==> config.mk <==
export PLATFORM = ihp-sg13g2
export DESIGN_NAME = ppu_px_fifo_flat
export DESIGN_NICKNAME = d
export VERILOG_FILES = /design/src/rtl/ppu_px_fifo_if.sv /design/src/rtl/ppu_px_fifo.sv /design/src/flat_wrapper.sv
export SDC_FILE = /design/constraint.sdc
export NUM_CORES = 1
export LEC_CHECK = 0
export BUFFER_PORTS_ARGS = -buffer_cell sg13g2_buf_2
export CAP_MARGIN = 20
export CORE_ASPECT_RATIO = 0.9
export CORE_MARGIN = 25
export CORE_UTILIZATION = 59
export DETAILED_ROUTE_END_ITERATION = 8
export PLACE_DENSITY = 0.89
export SLEW_MARGIN = 20
export SYNTH_ARGS = -nofsm -noshare
export SYNTH_HDL_FRONTEND = slang
export SYNTH_SLANG_ARGS = --single-unit
==> constraint.sdc <==
create_clock -name clk -period 2.1 [get_ports clk]
set_input_delay 0.315 -clock clk [delete_from_list [all_inputs] [get_ports clk]]
set_output_delay 0.315 -clock clk [all_outputs]
set_load 0.02 [all_outputs]
==> src/rtl/ppu_px_fifo_if.sv <==
// Pixel FIFO bus: BG row push, sprite row merge, fine-scroll drop, head pop
// and flush. The FIFO is the slave; the fetchers and pixel stage are the master.
interface ppu_px_fifo_if #(
    parameter int DEPTH  = 16,
    parameter int ROW_W  = 8,
    parameter int ATTR_W = 2
);
    localparam int CNT_W = $clog2(DEPTH + 1);

    logic              flush;
    logic              push_valid;
    logic              push_ready;
    logic [ROW_W-1:0]  push_plane0;
    logic [ROW_W-1:0]  push_plane1;
    logic [ATTR_W-1:0] push_attr;
    logic              push_xflip;
    logic              merge_valid;
    logic              merge_ready;
    logic [ROW_W-1:0]  merge_plane0;
    logic [ROW_W-1:0]  merge_plane1;
    logic [ATTR_W-1:0] merge_attr;
    logic              merge_xflip;
    logic              drop_valid;
    logic [2:0]        drop_n;
    logic              pop;
    logic              pop_ack;
    logic              px_valid;
    logic [1:0]        px_color;
    logic [ATTR_W-1:0] px_attr;
    logic              px_src;
    logic [CNT_W-1:0]  count;

    modport master (
        output flush,
        output push_valid, push_plane0, push_plane1, push_attr, push_xflip,
        input  push_ready,
        output merge_valid, merge_plane0, merge_plane1, merge_attr, merge_xflip,
        input  merge_ready,
        output drop_valid, drop_n,
        output pop,
        input  pop_ack,
        input  px_valid, px_color, px_attr, px_src, count
    );

    modport slave (
        input  flush,
        input  push_valid, push_plane0, push_plane1, push_attr, push_xflip,
        output push_ready,
        input  merge_valid, merge_plane0, merge_plane1, merge_attr, merge_xflip,
        output merge_ready,
        input  drop_valid, drop_n,
        input  pop,
        output pop_ack,
        output px_valid, px_color, px_attr, px_src, count
    );
endinterface

==> src/rtl/ppu_px_fifo.sv <==
// PPU pixel FIFO: circular buffer of {src, attr, color} pixels. BG rows are
// expanded from bitplanes at the tail, sprite rows are merged over the first
// ROW_W head entries, and the head can be popped, dropped (fine scroll) or
// flushed. Head outputs are combinational from the head entry.
module ppu_px_fifo #(
    parameter int DEPTH  = 16,
    parameter int ROW_W  = 8,
    parameter int ATTR_W = 2
) (
    input  logic         clk,
    input  logic         rst,
    ppu_px_fifo_if.slave bus
);
    localparam int PTR_W = (DEPTH > 1) ? $clog2(DEPTH) : 1;
    localparam int CNT_W = $clog2(DEPTH + 1);
    localparam int BIT_W = (ROW_W > 1) ? $clog2(ROW_W) : 1;

    logic [1:0]        r_color [DEPTH];
    logic [ATTR_W-1:0] r_attr  [DEPTH];
    logic              r_src   [DEPTH];
    logic [PTR_W-1:0]  r_head;
    logic [PTR_W-1:0]  r_tail;
    logic [CNT_W-1:0]  r_count;

    logic              w_live;
    logic              w_empty;
    logic              w_push_ready;
    logic              w_merge_ready;
    logic              w_push_acc;
    logic              w_merge_acc;
    logic              w_drop_acc;
    logic              w_pop_acc;
    logic [CNT_W-1:0]  w_drop_n;
    logic [CNT_W-1:0]  w_removed;
    logic [CNT_W-1:0]  w_add;
    logic [PTR_W-1:0]  w_mrg_idx  [ROW_W];
    logic [1:0]        w_mrg_col  [ROW_W];
    logic              w_mrg_we   [ROW_W];
    logic [PTR_W-1:0]  w_push_idx [ROW_W];
    logic [1:0]        w_push_col [ROW_W];

    // Pointer advance modulo DEPTH; DEPTH need not be a power of two.
    function automatic logic [PTR_W-1:0] f_wrap(input logic [PTR_W-1:0] base,
                                                input int unsigned off);
        int unsigned s;
        s = 32'(base) + off;
        if (s >= DEPTH) s = s - DEPTH;
        return PTR_W'(s);
    endfunction

    // Colour of pixel k (k = 0 leaves first) of a tile row.
    function automatic logic [1:0] f_px(input logic [ROW_W-1:0] p0,
                                        input logic [ROW_W-1:0] p1,
                                        input logic xf, input int k);
        logic [BIT_W-1:0] b;
        b = xf ? BIT_W'(k) : BIT_W'(ROW_W - 1 - k);
        return {p1[b], p0[b]};
    endfunction

    // rst and flush both squash every same-cycle transfer.
    assign w_live        = !rst && !bus.flush;
    assign w_empty       = (r_count == '0);
    assign w_push_ready  = (int'(r_count) <= DEPTH - ROW_W);
    assign w_merge_ready = (int'(r_count) >= ROW_W);
    assign w_push_acc    = w_live && bus.push_valid && w_push_ready;
    assign w_merge_acc   = w_live && bus.merge_valid && w_merge_ready;
    assign w_drop_acc    = w_live && bus.drop_valid && !w_merge_acc;
    assign w_pop_acc     = w_live && bus.pop && !w_empty && !w_merge_acc && !bus.drop_valid;
    assign w_drop_n      = CNT_W'(bus.drop_n);
    assign w_add         = w_push_acc ? CNT_W'(ROW_W) : '0;

    // Entries leaving the head this cycle: clamped drop, or a single pop.
    always_comb begin
        w_removed = '0;
        if (w_drop_acc)
            w_removed = (w_drop_n > r_count) ? r_count : w_drop_n;
        else if (w_pop_acc)
            w_removed = CNT_W'(1);
    end

    // Per-pixel write addresses, colours and merge enables for both row paths.
    always_comb begin
        for (int k = 0; k < ROW_W; k++) begin
            w_mrg_idx[k]  = f_wrap(r_head, k);
            w_mrg_col[k]  = f_px(bus.merge_plane0, bus.merge_plane1, bus.merge_xflip, k);
            w_mrg_we[k]   = w_merge_acc && (w_mrg_col[k] != 2'd0) && !r_src[w_mrg_idx[k]] &&
                            !(bus.merge_attr[ATTR_W-1] && (r_color[w_mrg_idx[k]] != 2'd0));
            w_push_idx[k] = f_wrap(r_tail, k);
            w_push_col[k] = f_px(bus.push_plane0, bus.push_plane1, bus.push_xflip, k);
        end
    end

    // Pixel storage: merge rewrites occupied head entries, push fills free tail
    // entries, so the two never target the same slot.
    always_ff @(posedge clk) begin
        for (int k = 0; k < ROW_W; k++) begin
            if (w_mrg_we[k]) begin
                r_color[w_mrg_idx[k]] <= w_mrg_col[k];
                r_attr[w_mrg_idx[k]]  <= bus.merge_attr;
                r_src[w_mrg_idx[k]]   <= 1'b1;
            end
            if (w_push_acc) begin
                r_color[w_push_idx[k]] <= w_push_col[k];
                r_attr[w_push_idx[k]]  <= bus.push_attr;
                r_src[w_push_idx[k]]   <= 1'b0;
            end
        end
    end

    // Head/tail pointers and occupancy.
    always_ff @(posedge clk) begin
        if (rst) begin
            r_head  <= '0;
            r_tail  <= '0;
            r_count <= '0;
        end else if (bus.flush) begin
            r_head  <= r_tail;
            r_count <= '0;
        end else begin
            r_head  <= f_wrap(r_head, int'(w_removed));
            if (w_push_acc)
                r_tail <= f_wrap(r_tail, ROW_W);
            r_count <= r_count + w_add - w_removed;
        end
    end

    assign bus.push_ready  = rst || w_push_ready;
    assign bus.merge_ready = !rst && w_merge_ready;
    assign bus.pop_ack     = w_pop_acc;
    assign bus.px_valid    = !rst && !w_empty;
    assign bus.px_color    = (rst || w_empty) ? 2'd0 : r_color[r_head];
    assign bus.px_attr     = (rst || w_empty) ? '0 : r_attr[r_head];
    assign bus.px_src      = (rst || w_empty) ? 1'b0 : r_src[r_head];
    assign bus.count       = rst ? '0 : r_count;
endmodule

==> src/flat_wrapper.sv <==
// flat-port wrapper written by rule: the top's interface ports become plain ports
module ppu_px_fifo_flat 
#(
    parameter int DEPTH  = 16,
    parameter int ROW_W  = 8,
    parameter int ATTR_W = 2
)
  (clk, rst, bus_flush, bus_push_valid, bus_push_plane0, bus_push_plane1, bus_push_attr, bus_push_xflip, bus_push_ready, bus_merge_valid, bus_merge_plane0, bus_merge_plane1, bus_merge_attr, bus_merge_xflip, bus_merge_ready, bus_drop_valid, bus_drop_n, bus_pop, bus_pop_ack, bus_px_valid, bus_px_color, bus_px_attr, bus_px_src, bus_count);
  ppu_px_fifo_if #(.DEPTH(DEPTH), .ROW_W(ROW_W), .ATTR_W(ATTR_W)) bus_i ();
  input  logic clk;
  input  logic rst;
  input wire logic [$bits(bus_i.flush)-1:0] bus_flush;
  input wire logic [$bits(bus_i.push_valid)-1:0] bus_push_valid;
  input wire logic [$bits(bus_i.push_plane0)-1:0] bus_push_plane0;
  input wire logic [$bits(bus_i.push_plane1)-1:0] bus_push_plane1;
  input wire logic [$bits(bus_i.push_attr)-1:0] bus_push_attr;
  input wire logic [$bits(bus_i.push_xflip)-1:0] bus_push_xflip;
  output wire logic [$bits(bus_i.push_ready)-1:0] bus_push_ready;
  input wire logic [$bits(bus_i.merge_valid)-1:0] bus_merge_valid;
  input wire logic [$bits(bus_i.merge_plane0)-1:0] bus_merge_plane0;
  input wire logic [$bits(bus_i.merge_plane1)-1:0] bus_merge_plane1;
  input wire logic [$bits(bus_i.merge_attr)-1:0] bus_merge_attr;
  input wire logic [$bits(bus_i.merge_xflip)-1:0] bus_merge_xflip;
  output wire logic [$bits(bus_i.merge_ready)-1:0] bus_merge_ready;
  input wire logic [$bits(bus_i.drop_valid)-1:0] bus_drop_valid;
  input wire logic [$bits(bus_i.drop_n)-1:0] bus_drop_n;
  input wire logic [$bits(bus_i.pop)-1:0] bus_pop;
  output wire logic [$bits(bus_i.pop_ack)-1:0] bus_pop_ack;
  output wire logic [$bits(bus_i.px_valid)-1:0] bus_px_valid;
  output wire logic [$bits(bus_i.px_color)-1:0] bus_px_color;
  output wire logic [$bits(bus_i.px_attr)-1:0] bus_px_attr;
  output wire logic [$bits(bus_i.px_src)-1:0] bus_px_src;
  output wire logic [$bits(bus_i.count)-1:0] bus_count;
  assign bus_i.flush = bus_flush;
  assign bus_i.push_valid = bus_push_valid;
  assign bus_i.push_plane0 = bus_push_plane0;
  assign bus_i.push_plane1 = bus_push_plane1;
  assign bus_i.push_attr = bus_push_attr;
  assign bus_i.push_xflip = bus_push_xflip;
  assign bus_push_ready = bus_i.push_ready;
  assign bus_i.merge_valid = bus_merge_valid;
  assign bus_i.merge_plane0 = bus_merge_plane0;
  assign bus_i.merge_plane1 = bus_merge_plane1;
  assign bus_i.merge_attr = bus_merge_attr;
  assign bus_i.merge_xflip = bus_merge_xflip;
  assign bus_merge_ready = bus_i.merge_ready;
  assign bus_i.drop_valid = bus_drop_valid;
  assign bus_i.drop_n = bus_drop_n;
  assign bus_i.pop = bus_pop;
  assign bus_pop_ack = bus_i.pop_ack;
  assign bus_px_valid = bus_i.px_valid;
  assign bus_px_color = bus_i.px_color;
  assign bus_px_attr = bus_i.px_attr;
  assign bus_px_src = bus_i.px_src;
  assign bus_count = bus_i.count;
  ppu_px_fifo #(.DEPTH(DEPTH), .ROW_W(ROW_W), .ATTR_W(ATTR_W)) u_core (.clk(clk), .rst(rst), .bus(bus_i));
endmodule
==> metrics.yaml, run 1 <==
clock_tree:
  clk_pin_slew_ns: 0.03
  htree_num_levels: 4
  cts_sinks: 90
  holdBufCountCts: 0
  tritoncts: "built"
  cts_buffer_depth: 2
  clk_latency_ns: 0.33
  cts_root_buf: "buf_8"
  cts_buffers: 17
sta:
  finClkSkew_ns: 0.0196
  drv_slew: 0
  min_period_over_period_pct: 123
  rsz0062_at_grt: "true"
  fin_crit_ns: 2.58
  tns_ns: -26.79
  maxSlewHeadroom_pct: 80.8
  layout_setup_ws_ns: -0.484
  finalSetupViolCount: 80
  max_freq_mhz: 387
  finalHoldViolCount: 0
  drv_fanout: 1
  tightest_slew_ns: 0.481
cells_and_area:
  final_cell_mix: "buf_1, buf_2, o21ai_1"
  antenna_cells: 0
  regArea_mm2: 0.00442
  layout-drive-gt1-share_pct: 17.1
  final_common_cell: "buf_1"
  fin_nets: 2430
  multi_input_area_mm2: 0.0153
  area_growth_pct: 26.8
  fillers: 1485
global_routing:
  grt_pass1_vias: 16372
  grt_overflow_total: 0
  grt_pass1_wl_mm: 125
  antenna_found_initial: 0
  grt.total_usage_pct: 18.5
  grt_max_degree: 17
setup_path:
  reg2regPathDepth: 18
  crit_buf_inv: 10
  critPathTopFamily: "buffers and inverters"
  r2r_end: "u_core.r_attr[7][0]"
  worstPathRequired_ns: 2.29
  cp_common_cell: "buf_2"
  cp_max_fo: 5
  cp-start-kind: "register"
  crit_slowest_cell: "mux4_1"
  cpPeakStageDelay_ns: 0.25
  worst-setup-path-type: "register to register"
  arrival_ns: 2.77
  crit_path_end_kind: "register"
  path_depth: 18
  worstReg2RegStart: "u_core.r_head[0]"
  rrSetupSlack_ns: -0.48
  crit_chain: "buf_1, buf_8, inv_8, buf_16, mux4_1, o21ai_1, buf_2, buf_8, nor2_2, buf_1, nor4_2, buf_2, a221oi_1, buf_2, and4_2, mux2_1, o21ai_1, inv_1"
routing:
  wire_per_inst_um: 39.4
  drt-total-wl_mm: 94.0
  first_pass_iters: 8
  drt_iter0_markers: 3652
  viasPerCell: 8.13
  vias: 19392
  drc: 0
  postRouteAntennaNets: 0
synthesis:
  ys.warnings.count: 1
  synth_top_area_share_pct: 19.2
  synthCells: 1759
  yosysTopAreaCell: "dfrbpq_1"
  post_synth.cell_area_avg_um2: 13.0
  netlist_area_mm2: 0.0229
  netlist_top_cells_area: "dfrbpq_1, mux4_1, o21ai_1"
  ys_types: 41
  synth_seq_cells: 90
  seq_area_frac_synth_pct: 19.2
place:
  gp_congestion: 0.759
  io_buffers: 61
  post-place-ws_ns: -0.313
  dp.final_hpwl_mm: 69.5
min_path:
  min_to: "u_core.r_attr[4][0]"
  hold_depth: 3
  hold_class: "primary input to register"
  worstHoldStart: "bus_merge_attr[0]"
die:
  rows: 49
  die_w_um: 258
  core_area_mm2: 0.0384
  initial_core_util_pct: 59.7
  die_h_um: 237
  ioPinCount: 62
  tapCellCount: 0
  dieArea_mm2: 0.0611
outcome:
  status: "complete, but fails checks"
  violations: "fanout limit, setup timing"
flow_run:
  max_cap_viol_count: 0
power_and_ir_drop:
  leakage_nw: 862
  vdd_ir_drop_max_uv: 5900
  powerDensity_mw_per_mm2: 220
==> power breakdown <==
part,switching (W),internal (W)
clock network,0.000620,0.00115
logic,0.000973,0.000751
registers,0.000205,0.00270
total,0.00180,0.00460
==> worst max-delay path by stage <==
stage          slack [ns]              start                     to
5_1_grt             -0.52   u_core.r_head[0]   u_core.r_color[6][1]
3_3_place_gp        -0.24  bus_merge_attr[1]  u_core.r_color[13][1]
2_1_floorplan        0.04                rst  u_core.r_color[15][0]
3_5_place_dp        -0.31   u_core.r_head[0]   u_core.r_attr[13][1]
6_report            -0.48   u_core.r_head[0]    u_core.r_attr[7][0]
4_1_cts             -0.19   u_core.r_head[0]    u_core.r_attr[7][0]
==> Yosys cell counts (all sizes together) <==
cell type	number
inv	45
or3	4
and2	73
or2	41
a22oi	102
mux2	71
nand2b	35
nand2	154
dfrbpq	90
nor2b	36
a221oi	88
a21oi	119
o21ai	152
nor4	22
mux4	44
and4	17
nand3b	7
and3	21
tiehi	1
nand3	76
nor3	54
or4	6
nor2	140
a21o	41
nand4	27
buf	280
xnor2	13
==> area by class of cell <==
class                   count  area share (%)
inverters                  45           0.923
repair buffers            795            26.2
tie cells                  90            2.25
clock buffers              17            2.58
flip-flops and latches     90            15.2
clock inverters             6           0.112
multi-input cells        1343            52.7
==> metrics by stage <==
| stage | hold slack [ns] | std cells | cell area (µm²) | utilization, % | total power, W |
|---|---|---|---|---|---|
| after detailed placement | 0.330 | 2266 | 26400 | 68.7 | 0.00435 |
| final | 0.230 | 2386 | 29100 | 75.7 | 0.00640 |
| after global placement | 0.308 | 2266 | 26400 | 68.7 | 0.00426 |
| after CTS | 0.196 | 2339 | 28300 | 73.6 | 0.00618 |
| after floorplan | 0.280 | 1848 | 23600 | - | 0.00375 |
| after global routing | 0.218 | 2386 | 29100 | 75.7 | 0.00655 |
==> worst register-to-register path: cells and delay by family (launching register included) <==
kind | cells | stage delay, ns
AND/OR/NAND/NOR | 3 | 0.37
flip-flops | 1 | 0.24
multiplexers | 2 | 0.45
AO/OA/AOI/OAI | 3 | 0.43
buffers and inverters | 10 | 0.97
==> routing by layer <==
metal	routed length (µm)	GRT usage, %	vias up
Metal1	-	-	7591
Metal4	22400	6.95	752
Metal5	6000	2.05	-
Metal2	31300	40.0	8082
Metal3	34300	27.1	2967
==> cells by family (layout without fill, tap and decap cells) <==
logic type,after synthesis,in the layout,synth area share [%]
AOI/OAI and AO/OA,502,502,23.5
muxes,115,115,12.9
and+or+nand+nor,713,713,28.2
DFF,90,90,19.2
xor gates and xnor gates,13,13,0.823
buffers and inverters,325,863,15.3
other,1,90,0.0316
==> registers in the layout, indices dropped and copies added (netlist names) <==
register and count:
u_core.r_src 16, u_core.r_attr 32, u_core.r_count 5, u_core.r_tail 1, u_core.r_color 32, u_core.r_head 4
==> timing repair <==
item,in CTS,in global routing
endpoints found under the setup margin,82,82
resized for setup,120,70
pin swaps,114,88
setup buffers,55,50
(Power assumes the default switching activity.)
==> inputs of run 2 (changes only) <==
--- a/config.mk
+++ b/config.mk
@@ -9,9 +9,9 @@
 export CAP_MARGIN = 20
 export CORE_ASPECT_RATIO = 0.9
 export CORE_MARGIN = 25
-export CORE_UTILIZATION = 59
+export CORE_UTILIZATION = 30
 export DETAILED_ROUTE_END_ITERATION = 8
-export PLACE_DENSITY = 0.89
+export PLACE_DENSITY = 0.55
 export SLEW_MARGIN = 20
 export SYNTH_ARGS = -nofsm -noshare
 export SYNTH_HDL_FRONTEND = slang
==> metrics.yaml, run 2 (synthesis gave the netlist of run 1 again) <==
sta:
  maxSlewHeadroom_pct: 85.5  # +4.7 points
  fin_crit_ns: 2.36  # -0.221 ns
  drv_slew: 0  # unchanged
  max_freq_mhz: 423  # +9.3%
  finalHoldViolCount: 0  # unchanged
  layout_setup_ws_ns: -0.263  # +0.221 ns
  finClkSkew_ns: 0.00415  # -0.0154 ns
  min_period_over_period_pct: 113  # -11 points
  tightest_slew_ns: 0.364  # -0.117 ns
  rsz0062_at_grt: "true"
  finalSetupViolCount: 79  # -1.3%
  drv_fanout: 1  # unchanged
power_and_ir_drop:
  p_clk_share_pct: 27.4  # -0.3 points
  leakage_nw: 3000  # +250%
  vdd_ir_drop_max_uv: 7780  # +32%
  netSwitchingPower_w: 0.00172  # -4.3%
  seqPwrFrac_pct: 44.7  # -0.7 points
  powerDensity_mw_per_mm2: 209  # -4.9%
  p_int_w: 0.00470  # +2.2%
  comb_power_share_pct: 27.9  # +1.0 points
  power_w: 0.00643  # +0.40%
  swShare_pct: 26.8  # -1.3 points
die:
  ioPinCount: 62  # unchanged
  die_w_um: 341  # +32%
  core_area_mm2: 0.0759  # +98%
  die_h_um: 312  # +32%
  tapCellCount: 0  # unchanged
  dieArea_mm2: 0.107  # +74%
  initial_core_util_pct: 30.2  # -29 points
  rows: 69  # +41%
place:
  post-place-ws_ns: -0.504  # -0.192 ns
  gp_congestion: 0.667  # -12%
  dp.final_hpwl_mm: 80.8  # +16%
  io_buffers: 61  # unchanged
  place_area_mm2: 0.0279  # +5.7%
clock_tree:
  cts_buffer_depth: 2  # unchanged
  clk_pin_slew_ns: 0.03  # about the same
  tritoncts: "built"
  cts_sinks: 90  # unchanged
  holdBufCountCts: 0  # unchanged
  cts_root_buf: "buf_16"
  htree_num_levels: 4  # unchanged
  clk_latency_ns: 0.23  # -0.10 ns
  cts_buffers: 17  # unchanged
routing:
  postRouteAntennaNets: 0  # unchanged
  wire_per_inst_um: 38.5  # -2.3%
  drt_iter0_markers: 1959  # -46%
  drt-total-wl_mm: 96.5  # +2.7%
  viasPerCell: 6.95  # -14%
  vias: 17429  # -10%
  first_pass_iters: 6  # -2
  drc: 0  # unchanged
cells_and_area:
  finish.utilization_pct: 40.5  # -35 points
  final_common_cell: "buf_1"
  antenna_cells: 0  # unchanged
  fin_area_mm2: 0.0307  # +5.6%
  layout-drive-gt1-share_pct: 21.3  # +4.2 points
  final_cell_mix: "buf_1, buf_2, o21ai_1"
  fin_nets: 2551  # +5.0%
  area_growth_pct: 33.8
global_routing:
  grt_max_degree: 17  # unchanged
  grt_overflow_total: 0  # unchanged
  grt.total_usage_pct: 11.4  # -7.2 points
  grt_pass1_vias: 16636  # +1.6%
  antenna_found_initial: 0  # unchanged
  grt_pass1_wl_mm: 134  # +6.7%
setup_path:
  reg2regPathDepth: 18  # unchanged
  r2r_end: "u_core.r_attr[1][0]"
  worstPathRequired_ns: 2.19  # -0.10 ns
  worst-setup-path-type: "register to register"
  worstReg2RegStart: "u_core.r_head[0]"
  crit_path_end_kind: "register"
  cp_max_fo: 8  # +3
  arrival_ns: 2.46  # -0.31 ns
  rrSetupSlack_ns: -0.26  # +0.22 ns
  cp-start-kind: "register"
outcome:
  violations: "fanout limit, setup timing"
  status: "complete, but fails checks"
min_path:
  min_to: "u_core.r_attr[15][0]"
  hold_class: "primary input to register"
  worstHoldStart: "bus_push_attr[0]"
  hold_depth: 2  # -1
flow_run:
  max_cap_viol_count: 0  # unchanged
run 2: power groups by stage:
stage | Clock, W | Combinational, W | Sequential [W]
final | 0.00176 | 0.00179 | 0.00287
after global routing | 0.00186 | 0.00190 | 0.00290
after CTS | 0.00179 | 0.00169 | 0.00287
after detailed placement | 0 | 0.00166 | 0.00288
after global placement | 0 | 0.00164 | 0.00287
after floorplan | 0 | 0.000950 | 0.00280
run 2: what timing repair did:
| action | 4_1_cts | 5_1_grt |
|---|---|---|
| endpoints found under the setup margin | 82 | 81 |
| resized for setup | 139 | 82 |
| setup buffers | 75 | 27 |
| pin swaps | 128 | 74 |
run 2: cell type report:
class | count | area, µm²
Multi-Input combinational cell | 1343 | 15400
Clock inverter | 6 | 32.7
Sequential cell | 90 | 4420
Tie cell | 90 | 653
Timing Repair Buffer | 916 | 9110
Clock buffer | 17 | 771
Fill cell | 4951 | 45200
Inverter | 45 | 288
run 2: stage by stage:
stage	setup TNS (ns)	instances	hold slack, ns
6_report	-12.89	2507	0.332
2_1_floorplan	0	1848	0.280
4_1_cts	-6.72	2487	0.285
3_3_place_gp	-21.29	2394	0.322
3_5_place_dp	-25.06	2395	0.333
5_1_grt	-19.50	2507	0.310
run 2: metal layers:
metal   global-route usage [%]  wire length, µm  up-vias
Metal5                   0.958             3460        -
Metal4                    1.92            11200      204
Metal3                    19.8            44800     1338
Metal2                    23.2            37000     8051
Metal1                       -                -     7836
run 2: critical path: stages, from the launching register on:
cell and delay, ns:
dfrbpq_2 0.22, buf_16 0.10, inv_16 0.03, buf_1 0.07, mux2_1 0.15, a221oi_1 0.18
buf_2 0.14, buf_2 0.08, a22oi_1 0.10, and3_2 0.20, buf_1 0.10, a22oi_1 0.11
buf_2 0.13, nand3_1 0.10, buf_4 0.11, buf_1 0.07, nor2_2 0.13, o21ai_1 0.10
a22oi_1 0.10
run 2: worst max-delay path by stage:
stage	cells past startpoint	slack, ns	from	endpoint
global placement	15	-0.46	u_core.r_head[0]	u_core.r_color[12][1]
finish	18	-0.26	u_core.r_head[0]	u_core.r_attr[1][0]
global route	18	-0.38	u_core.r_head[0]	u_core.r_attr[1][0]
floorplan	16	0.04	rst	u_core.r_color[15][0]
detailed placement	15	-0.50	u_core.r_head[0]	u_core.r_color[12][1]
CTS	16	-0.16	u_core.r_head[0]	u_core.r_color[0][0]
==> inputs of run 3 (changes only) <==
--- a/config.mk
+++ b/config.mk
@@ -9,9 +9,9 @@
 export CAP_MARGIN = 20
 export CORE_ASPECT_RATIO = 0.9
 export CORE_MARGIN = 25
-export CORE_UTILIZATION = 30
+export CORE_UTILIZATION = 45
 export DETAILED_ROUTE_END_ITERATION = 8
-export PLACE_DENSITY = 0.55
+export PLACE_DENSITY = 0.72
 export SLEW_MARGIN = 20
 export SYNTH_ARGS = -nofsm -noshare
 export SYNTH_HDL_FRONTEND = slang
==> metrics.yaml, run 3 (synthesis gave the netlist of run 1 again) <==
sta:
  tns_ns: -14.58  # -1.69 ns
  drv_slew: 0  # unchanged
  min_period_over_period_pct: 114  # +1.4 points
  finalSetupViolCount: 80  # +1.3%
  max_freq_mhz: 418  # -1.2%
  drv_fanout: 1  # unchanged
  layout_setup_ws_ns: -0.293  # -0.0299 ns
  tightest_slew_ns: 0.415  # +0.0516 ns
  maxSlewHeadroom_pct: 83.4  # -2.1 points
  finClkSkew_ns: 0.0150  # +0.0108 ns
  fin_crit_ns: 2.39  # +0.0299 ns
  finalHoldViolCount: 0  # unchanged
  rsz0062_at_grt: "true"
routing:
  drt-total-wl_mm: 91.1  # -5.6%
  drt_iter0_markers: 2398  # +22%
  drc: 0  # unchanged
  wire_per_inst_um: 37.4  # -2.9%
  first_pass_iters: 5  # -1
  vias: 17960  # +3.0%
  postRouteAntennaNets: 0  # unchanged
  viasPerCell: 7.36  # +5.9%
global_routing:
  grt.total_usage_pct: 15.1  # +3.7 points
  grt_overflow_total: 0  # unchanged
  grt_max_degree: 17  # unchanged
  grt_pass1_wl_mm: 127  # -5.0%
  antenna_found_initial: 0  # unchanged
  grt_pass1_vias: 16183  # -2.7%
min_path:
  hold_depth: 3  # +1
  hold_class: "primary input to register"
die:
  initial_core_util_pct: 45.7  # +15 points
  ioPinCount: 62  # unchanged
  rows: 56  # -19%
  die_h_um: 264  # -15%
  core_area_mm2: 0.0502  # -34%
  die_w_um: 288  # -16%
  dieArea_mm2: 0.0761  # -29%
  tapCellCount: 0  # unchanged
cells_and_area:
  final_common_cell: "buf_1"
  fillers: 2683  # -46%
  antenna_cells: 0  # unchanged
  final_cell_mix: "buf_1, buf_2, o21ai_1"
  area_growth_pct: 31.2
  fin_nets: 2483  # -2.7%
  fin_area_mm2: 0.0301  # -2.0%
  layout-drive-gt1-share_pct: 19.8  # -1.5 points
clock_tree:
  clk_pin_slew_ns: 0.03  # about the same
  tritoncts: "built"
  clk_latency_ns: 0.31  # +0.08 ns
  cts_buffer_depth: 2  # unchanged
  cts_buffers: 17  # unchanged
  cts_root_buf: "buf_8"
  cts_sinks: 90  # unchanged
  htree_num_levels: 4  # unchanged
place:
  io_buffers: 61  # unchanged
  place_area_mm2: 0.0270  # -3.1%
  post-place-ws_ns: -0.326  # +0.179 ns
  gp_congestion: 0.755  # +13%
  dp.final_hpwl_mm: 73.4  # -9.2%
power_and_ir_drop:
  powerDensity_mw_per_mm2: 212  # +1.3%
  vdd_ir_drop_max_uv: 6040  # -22%
  power_w: 0.00638  # -0.73%
  leakage_nw: 1490  # -50%
setup_path:
  arrival_ns: 2.58  # +0.12 ns
  crit_chain: "buf_8, buf_1, buf_2, or2_1, buf_1, nor2_1, buf_1, nand2_1, a21oi_1, a221oi_1, a221oi_1, o21ai_1, a21o_1, mux2_1"
  rrSetupSlack_ns: -0.29  # -0.03 ns
  reg2regPathDepth: 14  # -4
  cp-start-kind: "register"
  critPathTopFamily: "buffers and inverters"
  cp_common_cell: "buf_1"
  r2r_end: "u_core.r_color[8][1]"
  cpPeakStageDelay_ns: 0.25  # +0.03 ns
  crit_buf_inv: 5  # -4
  crit_path_end_kind: "register"
  crit_slowest_cell: "buf_1"
  endpoint: "u_core.r_color[8][1]"
  crit_start: "u_core.r_head[3]"
  cp_max_fo: 7  # -1
  worstReg2RegStart: "u_core.r_head[3]"
  worstPathRequired_ns: 2.28  # +0.09 ns
  path_depth: 14  # -4
  worst-setup-path-type: "register to register"
outcome:
  status: "complete, but fails checks"
  violations: "fanout limit, setup timing"
flow_run:
  max_cap_viol_count: 0  # unchanged
-- run 3: changes by cell type in the layout (fill, tap and decap cells not counted), sizes merged --
| cell | before | now |
|---|---|---|
| buf | 933 | 865 |
-- run 3: metal layers --
metal,up-vias,wire length [µm],global-route usage (%)
Metal1,7699,-,-
Metal2,7939,33100,31.8
Metal3,1983,38300,24.0
Metal4,339,15300,3.86
Metal5,-,4350,1.52
-- run 3: worst min-delay path: cells and delay by family --
kind,cells,cell delay (ns)
buf+inv,1,0.10
compound gates,1,0.04
simple gates,1,0.04
-- run 3: worst min-delay path by stage --
stage / startpoint / end / slack (ns)
finish: bus_merge_attr[0] / u_core.r_attr[6][0] / 0.24
global route: bus_merge_attr[0] / u_core.r_attr[6][0] / 0.23
CTS: bus_merge_attr[0] / u_core.r_attr[6][0] / 0.21
detailed placement: u_core.r_count[0] / u_core.r_count[0] / 0.33
global placement: u_core.r_count[0] / u_core.r_count[0] / 0.33
floorplan: u_core.r_color[11][1] / u_core.r_color[11][1] / 0.28
-- run 3: area by class of cell --
type	instances	area (µm²)	area share (%)
multi-input cells	1343	15500	51.4
clock buffers	17	749	2.49
flip-flops and latches	90	4420	14.7
tie cells	90	653	2.17
clock inverters	6	32.7	0.109
repair buffers	848	8500	28.2
inverters	45	270	0.899
-- run 3: repair_timing --
item,in CTS,in global routing
gates resized for setup,157,106
endpoints found under the setup margin,80,81
pin swaps,86,117
hold buffers,0,0
setup buffers,61,52
-- run 3: through the flow --
stage	std cells	util, %	hold WS [ns]
2_1_floorplan	1848	-	0.280
3_3_place_gp	2317	53.8	0.329
3_5_place_dp	2317	53.8	0.328
4_1_cts	2395	58.1	0.208
5_1_grt	2439	59.9	0.231
6_report	2439	59.9	0.236
-- run 3: where the power goes --
group	internal [W]	total (W)	switching [W]
logic	0.000771	0.00171	0.000935
clock network	0.00115	0.00177	0.000617
registers	0.00270	0.00291	0.000207
total	0.00462	0.00638	0.00176
